[config.mk]
export PLATFORM = ihp-sg13g2
export DESIGN_NAME = fpu_ss_offload_ctrl
export DESIGN_NICKNAME = d
export VERILOG_FILES = /design/src/rtl/fpu_ss_pkg.sv /design/src/rtl/fpu_ss_fifo.sv /design/src/rtl/fpu_ss_offload_ctrl.sv
export SDC_FILE = /design/constraint.sdc
export NUM_CORES = 1
export LEC_CHECK = 0
export ABC_AREA = 1
export BUFFER_PORTS_ARGS = -buffer_cell sg13g2_buf_2
export CAP_MARGIN = 20
export CORE_UTILIZATION = 55
export CTS_CLUSTER_DIAMETER = 30
export CTS_CLUSTER_SIZE = 8
export DETAILED_ROUTE_END_ITERATION = 7
export PLACE_DENSITY = 0.79
export SLEW_MARGIN = 40
export SYNTH_ARGS = -nofsm -noshare
export SYNTH_HDL_FRONTEND = slang
export SYNTH_SLANG_ARGS = --single-unit
[constraint.sdc]
create_clock -name clk_i -period 1.6 [get_ports clk_i]
set_clock_uncertainty 0.1 [all_clocks]
set_input_delay 0.08 -clock clk_i [delete_from_list [all_inputs] [get_ports clk_i]]
set_output_delay 0.08 -clock clk_i [all_outputs]
set_load 0.1 [all_outputs]
[src/rtl/fpu_ss_pkg.sv]
// rtl/fpu_ss_pkg.sv - shared types and constants for the FPU subsystem offload path
//
// Contents:
//   OpcodeSystem    - major opcode of SYSTEM/CSR instructions
//   MaxIdWidth      - storage width reserved for offload ids inside a queue entry
//   offload_entry_t - one queued instruction on its way to the FPU decoder
//   ctrl_state_e    - offload controller serialisation state
//   is_csr_instr    - true when an instruction belongs to the SYSTEM/CSR opcode space

package fpu_ss_pkg;

    localparam logic [6:0] OpcodeSystem = 7'h73;

    // Entries carry ids up to this width; the controller zero-extends narrower ids.
    localparam int MaxIdWidth = 16;

    typedef struct packed {
        logic [31:0]           instr;
        logic [MaxIdWidth-1:0] id;
        logic [31:0]           rs;
        logic                  wb;
        logic                  mem;
    } offload_entry_t;

    typedef enum logic [1:0] {
        IDLE     = 2'd0,
        DRAIN    = 2'd1,
        CSR_BUSY = 2'd2
    } ctrl_state_e;

    function automatic logic is_csr_instr(input logic [31:0] instr);
        return instr[6:0] == OpcodeSystem;
    endfunction

endpackage

[src/rtl/fpu_ss_fifo.sv]
// rtl/fpu_ss_fifo.sv - small synchronous FIFO holding accepted offload entries
//
// Ports:
//   clk_i, rst_i   clock, synchronous active-high reset (drops all entries)
//   push_i         write push_data_i; ignored while full, even if popping this cycle
//   push_data_i    entry to enqueue
//   full_o         all Depth entries occupied
//   pop_i          drop the head entry; ignored while empty
//   pop_data_o     head entry, held stable until popped
//   empty_o        no entries

module fpu_ss_fifo #(
    parameter type entry_t = logic,
    parameter int  Depth   = 4
) (
    input  logic   clk_i,
    input  logic   rst_i,
    input  logic   push_i,
    input  entry_t push_data_i,
    output logic   full_o,
    input  logic   pop_i,
    output entry_t pop_data_o,
    output logic   empty_o
);

    localparam int PtrW = $clog2(Depth);
    localparam int CntW = $clog2(Depth + 1);

    entry_t          mem_q [Depth];
    logic [PtrW-1:0] wr_ptr_q;
    logic [PtrW-1:0] rd_ptr_q;
    logic [CntW-1:0] count_q;
    logic [CntW-1:0] count_d;
    logic            push_ok;
    logic            pop_ok;

    // Pointers alone cannot tell full from empty, so occupancy is tracked separately.
    assign full_o  = (count_q == CntW'(Depth));
    assign empty_o = (count_q == '0);

    // A full queue refuses a push even when the head leaves in the same cycle.
    assign push_ok = push_i && !full_o;
    assign pop_ok  = pop_i && !empty_o;

    assign count_d    = count_q + CntW'(push_ok) - CntW'(pop_ok);
    assign pop_data_o = mem_q[rd_ptr_q];

    always_ff @(posedge clk_i) begin
        if (rst_i) begin
            wr_ptr_q <= '0;
            rd_ptr_q <= '0;
            count_q  <= '0;
        end else begin
            // Depth is a power of two, so pointer overflow is the modulo wrap.
            if (push_ok) begin
                wr_ptr_q <= wr_ptr_q + 1'b1;
            end
            if (pop_ok) begin
                rd_ptr_q <= rd_ptr_q + 1'b1;
            end
            count_q <= count_d;
        end
    end

    // Storage needs no reset: the occupancy counter decides what is valid.
    always_ff @(posedge clk_i) begin
        if (push_ok) begin
            mem_q[wr_ptr_q] <= push_data_i;
        end
    end

endmodule

[src/rtl/fpu_ss_offload_ctrl.sv]
// rtl/fpu_ss_offload_ctrl.sv - offload request handshake, writeback throttle and CSR serialisation
//
// Ports:
//   clk_i, rst_i              clock, synchronous active-high reset
//   x_q_*                     core offload request (valid/ready, instr, id, rs1 + rs1 valid)
//   x_k_*                     combinational response to the core (accept, writeback, mem op)
//   prd_instr_o, prd_*_i      combinational predecoder loop
//   issue_*                   FIFO head toward the FPU decoder (valid/ready)
//   wb_done_i                 one integer writeback retired
//   busy_o                    work queued, writebacks outstanding, or serialisation in progress
//   out_wb_cnt_o              accepted-but-unretired writeback instructions

module fpu_ss_offload_ctrl
    import fpu_ss_pkg::*;
#(
    parameter int BufDepth = 4,
    parameter int MaxOutWb = 4,
    parameter int IdWidth  = 4
) (
    input  logic                          clk_i,
    input  logic                          rst_i,
    input  logic                          x_q_valid_i,
    output logic                          x_q_ready_o,
    input  logic [31:0]                   x_q_instr_i,
    input  logic [IdWidth-1:0]            x_q_id_i,
    input  logic [31:0]                   x_q_rs_i,
    input  logic                          x_q_rs_valid_i,
    output logic                          x_k_accept_o,
    output logic                          x_k_writeback_o,
    output logic                          x_k_is_mem_op_o,
    output logic [31:0]                   prd_instr_o,
    input  logic                          prd_accept_i,
    input  logic                          prd_writeback_i,
    input  logic                          prd_is_mem_op_i,
    input  logic [2:0]                    prd_use_rs_i,
    output logic                          issue_valid_o,
    input  logic                          issue_ready_i,
    output logic [31:0]                   issue_instr_o,
    output logic [IdWidth-1:0]            issue_id_o,
    output logic [31:0]                   issue_rs_o,
    output logic                          issue_wb_o,
    output logic                          issue_mem_o,
    input  logic                          wb_done_i,
    output logic                          busy_o,
    output logic [$clog2(MaxOutWb+1)-1:0] out_wb_cnt_o
);

    localparam int              CntW   = $clog2(MaxOutWb + 1);
    localparam logic [CntW-1:0] MaxCnt = CntW'(MaxOutWb);

    ctrl_state_e     state_q;
    logic [CntW-1:0] wb_cnt_q;
    logic [CntW-1:0] wb_cnt_d;

    offload_entry_t  push_entry;
    offload_entry_t  head;
    logic            fifo_full;
    logic            fifo_empty;
    logic            push;
    logic            pop;

    logic            is_csr;
    logic            drained;
    logic            rs_ok;
    logic            wb_ok;
    logic            state_ok;
    logic            can_accept;
    logic            wb_inc;
    logic            wb_dec;
    logic            unused_bits;

    // ------------------------------------------------------------------
    // Combinational request/response path
    // ------------------------------------------------------------------
    assign prd_instr_o     = x_q_instr_i;
    assign x_k_accept_o    = x_q_valid_i && prd_accept_i;
    assign x_k_writeback_o = x_q_valid_i && prd_writeback_i;
    assign x_k_is_mem_op_o = x_q_valid_i && prd_is_mem_op_i;

    assign is_csr  = is_csr_instr(x_q_instr_i);
    assign drained = fifo_empty && (wb_cnt_q == '0);
    assign rs_ok   = !prd_use_rs_i[0] || x_q_rs_valid_i;
    assign wb_ok   = !prd_writeback_i || (wb_cnt_q < MaxCnt);

    // Only IDLE takes new work; a CSR additionally needs everything older retired.
    always_comb begin
        state_ok = 1'b0;
        if (state_q == IDLE) begin
            state_ok = !is_csr || drained;
        end
    end

    assign can_accept = !fifo_full && rs_ok && wb_ok && state_ok;

    // Rejections are always consumed; accept-type offers wait for can_accept.
    assign x_q_ready_o = x_q_valid_i && (!prd_accept_i || can_accept);
    assign push        = x_q_ready_o && prd_accept_i;

    always_comb begin
        push_entry       = '0;
        push_entry.instr = x_q_instr_i;
        push_entry.id    = MaxIdWidth'(x_q_id_i);
        push_entry.rs    = prd_use_rs_i[0] ? x_q_rs_i : 32'h0;
        push_entry.wb    = prd_writeback_i;
        push_entry.mem   = prd_is_mem_op_i;
    end

    // ------------------------------------------------------------------
    // Issue queue
    // ------------------------------------------------------------------
    fpu_ss_fifo #(
        .entry_t (offload_entry_t),
        .Depth   (BufDepth)
    ) u_fifo (
        .clk_i       (clk_i),
        .rst_i       (rst_i),
        .push_i      (push),
        .push_data_i (push_entry),
        .full_o      (fifo_full),
        .pop_i       (pop),
        .pop_data_o  (head),
        .empty_o     (fifo_empty)
    );

    assign pop           = issue_valid_o && issue_ready_i;
    assign issue_valid_o = !fifo_empty;
    assign issue_instr_o = head.instr;
    assign issue_id_o    = head.id[IdWidth-1:0];
    assign issue_rs_o    = head.rs;
    assign issue_wb_o    = head.wb;
    assign issue_mem_o   = head.mem;

    // ------------------------------------------------------------------
    // Outstanding writeback counter and serialisation FSM
    // ------------------------------------------------------------------
    assign wb_inc   = push && prd_writeback_i;
    // A stray retirement with nothing outstanding must not wrap the counter.
    assign wb_dec   = wb_done_i && (wb_cnt_q != '0);
    assign wb_cnt_d = wb_cnt_q + CntW'(wb_inc) - CntW'(wb_dec);

    always_ff @(posedge clk_i) begin
        if (rst_i) begin
            state_q  <= IDLE;
            wb_cnt_q <= '0;
        end else begin
            wb_cnt_q <= wb_cnt_d;
            unique case (state_q)
                IDLE: begin
                    // A CSR arriving while older work is in flight holds the port
                    // until the pipeline is empty; one taken on an empty pipeline
                    // blocks further offers until its own writeback retires.
                    if (x_q_valid_i && prd_accept_i && is_csr) begin
                        if (push) begin
                            state_q <= CSR_BUSY;
                        end else if (!drained) begin
                            state_q <= DRAIN;
                        end
                    end
                end
                DRAIN: begin
                    if (drained) begin
                        state_q <= IDLE;
                    end
                end
                CSR_BUSY: begin
                    if (wb_done_i && (wb_cnt_q == CntW'(1))) begin
                        state_q <= IDLE;
                    end
                end
                default: state_q <= IDLE;
            endcase
        end
    end

    always_ff @(posedge clk_i) begin
        if (!rst_i) begin
            assert (!(wb_done_i && (wb_cnt_q == '0)));
        end
    end

    assign busy_o       = !fifo_empty || (wb_cnt_q != '0) || (state_q != IDLE);
    assign out_wb_cnt_o = wb_cnt_q;

    assign unused_bits = ^prd_use_rs_i[2:1] ^ ^(head.id >> IdWidth);

endmodule

==> flow_summary.ini <==
[hold_path]
min_path_type = in -> reg
hp-start = prd_accept_i

[grt]
grt_pass1_wl_um = 96210
antenna_found_initial = 0
grt-ovfl-total = 0
grt_usage_pct = 13.11
grt_max_degree = 17
grt_pass1_vias = 13460

[logic_synthesis]
yosysTopAreaCellShare_pct = 56.97
yosys_register_bits = 294
yosysTopAreaCell = dfrbpq_1
synth_top_cells_by_area = dfrbpq_1 (57%), nand2_1 (14%), o21ai_1 (10%)
syn_inst = 1542
synth_cell_types = 23
synth_common_cells = nand2_1 (481), dfrbpq_1 (294), o21ai_1 (285)
ys_seq_area_share_pct = 56.97
synth-main-ff-cell = dfrbpq_1
yosysMostFrequentCell = nand2_1
synth.avg_cell_area_um2 = 16.40
syn_area_um2 = 25280
synth_warnings = 1

[clock_tree]
cts_buffer_depth = 3
cts_tree = built
cts-htree-levels = 4
cts.clk_slew.worst_paths_ns = 0.02
cts_sinks = 294
clock_latency_ns = 0.39
cts-root-buf = buf_8
numCtsBuffers = 97

[sta]
slew_violations = 0
fin_crit_sh_pct = 103.6
fin_tns_setup_ns = -0.1420
slew_headroom_pct = 86.86
fin_ws_ns = -0.05831
drv_fanout = 1
whs_ns = 0.03479
rsz0062_at_grt = yes
finalHoldViolations = 0
min_period_ns = 1.658
worstMarginPinSlew_ns = 0.3295
fmax_ghz = 0.6030
finalSetupViolCount = 5

[route]
drt-total-wl_um = 74370
drc_errors = 0
drt_first_pass_iters = 5
metal3_length_um = 27690
avgRoutedWirePerCell_um = 31.87
route.layer.metal2.wl_um = 38910
dr_wl_metal4_um = 7751
first_iter_violations = 1603
dr_total_vias = 14680
postRouteAntennaNets = 0
vias_per_cell = 6.288

[cells_and_area]
final_area_um2 = 40010
drive_gt1_share_pct = 23.78
layout.nets = 2361
fillerInstances = 1168
n_antenna_cell = 0
syn2layout_area_growth_pct = 58.27

[placed_design]
place.gp.congestion = 0.5559
hpwl_um = 39660
port_buffers = 188
post_dp_cell_area_um2 = 31820
post-place-ws_ns = -0.06583

[critical_path]
crit_required_ns = 1.72
slowest_stage = dfrbpq_2
crit_type = reg -> reg
worstSetupStartpoint = u_fifo.count_q[1]
path_common_cell = nor2_2
slowest_delay_ns = 0.21
rr_startpoint = u_fifo.count_q[1]
rrSetupSlack_ns = -0.06
startpoint_type = register
worstPathCellList = nor2_2 -> nand2_2 -> nor2_2 -> nor2_2 -> nor2_2 -> nand2_2 -> inv_4 -> nand3_1 -> buf_4 -> buf_16 -> buf_2 -> o21ai_1
critPathCaptureType = register
crit_fanout = 8
critPathArrivalTime_ns = 1.78

[floorplanning]
coreArea_um2 = 45320
die_w_um = 249.4
initial_core_util_pct = 55.79
num_io_pins = 191
dieArea_um2 = 62200
tap_cells = 0
die_h_um = 249.4
num_rows = 56

[pwr]
max-vdd-ir-drop_mv = 17.39
finalPower_mw = 39.07
leakage_nw = 848.0
powerDensity_nw_per_um2 = 976.5

[outcome]
violations = fanout limit, setup timing
status = finished with violations

[job]
max_cap_viol_count = 0
## critical path, delay by kind of cell, from the launching register on
kind	cells	cell delay, ns
buffers and inverters	4	0.40
DFF	1	0.21
and+or+nand+nor	7	0.60
AOI/OAI and AO/OA	1	0.17
## kinds of logic after synthesis
group / share of synthesized area (%)
other cells: 0.02871
compound gates: 18.44
xor+xnor: 0.1723
flops: 56.97
buf+inv: 8.563
simple gates: 15.83
## cell usage in the layout, fill, tap and decap left out, types with 2 or more instances in the layout
cell / Yosys / layout
a21oi_1: 145 / 124
a21oi_2: 0 / 21
a22oi_1: 70 / 70
buf_1: 83 / 61
buf_16: 9 / 184
buf_2: 19 / 167
buf_4: 22 / 39
buf_8: 14 / 80
dfrbpq_1: 294 / 286
dfrbpq_2: 0 / 8
dlygate4sd3_1: 0 / 74
inv_1: 59 / 68
inv_2: 0 / 26
inv_4: 1 / 7
nand2_1: 481 / 472
nand2_2: 5 / 14
nand3_1: 10 / 10
nand4_1: 2 / 2
nor2_1: 15 / 14
nor2_2: 6 / 7
nor2b_1: 9 / 8
nor3_1: 8 / 8
o21ai_1: 285 / 285
tiehi: 1 / 294
xor2_1: 2 / 2
## stage by stage
step	std cells	utilization (%)
6_report	2334	88.30
5_1_grt	2334	88.30
4_1_cts	2313	84.83
3_5_place_dp	2083	70.21
3_3_place_gp	2082	70.20
2_1_floorplan	1835	-
## power breakdown
group / internal (mW) / switching, mW
registers: 12.2 / 0.763
clock network: 9.57 / 3.60
logic: 5.68 / 7.21
total: 27.5 / 11.6
## repair_timing
item                       CTS  global route
gates cloned                 0             0
setup endpoints to repair  177           251
hold buffers                74             0
setup buffers                4            22
resized for setup           76           203
hold endpoints to repair   293             0
pin swaps                   32            89
## worst paths after layout
kind,end,cells after the start
max,u_fifo.mem_q[0][26],12
min reg2reg,u_fifo.mem_q[2][66],2
min,u_fifo.wr_ptr_q[0],7
max reg2reg,u_fifo.mem_q[0][26],12
## flip-flops by register name (all words and copies together) (netlist names), named ones only
| signal | cells |
|---|---|
| u_fifo.rd_ptr_q | 2 |
| u_fifo.mem_q | 280 |
| u_fifo.wr_ptr_q | 2 |
| u_fifo.count_q | 3 |
| out_wb_cnt_o | 3 |
| state_q | 2 |
## layout make-up
class	instances	area, um2	area share (%)
inverters	60	350.2	0.8752
clock buffers	111	4752	11.88
repair buffers	494	9214	23.03
multi-input cells	1040	8862	22.15
clock inverters	41	284.9	0.7119
tie cells	294	2134	5.333
flip-flops and latches	294	14420	36.03
## per-layer routing
layer   global-route usage [%]  share of wire, %  vias up
Metal4                  0.7544                10        7
Metal5                       0             0.027        -
Metal2                   35.32                52     7008
Metal3                   18.22                37     1047
Metal1                       -                 -     6614
Note: power is estimated with default switching activity, not from simulation.
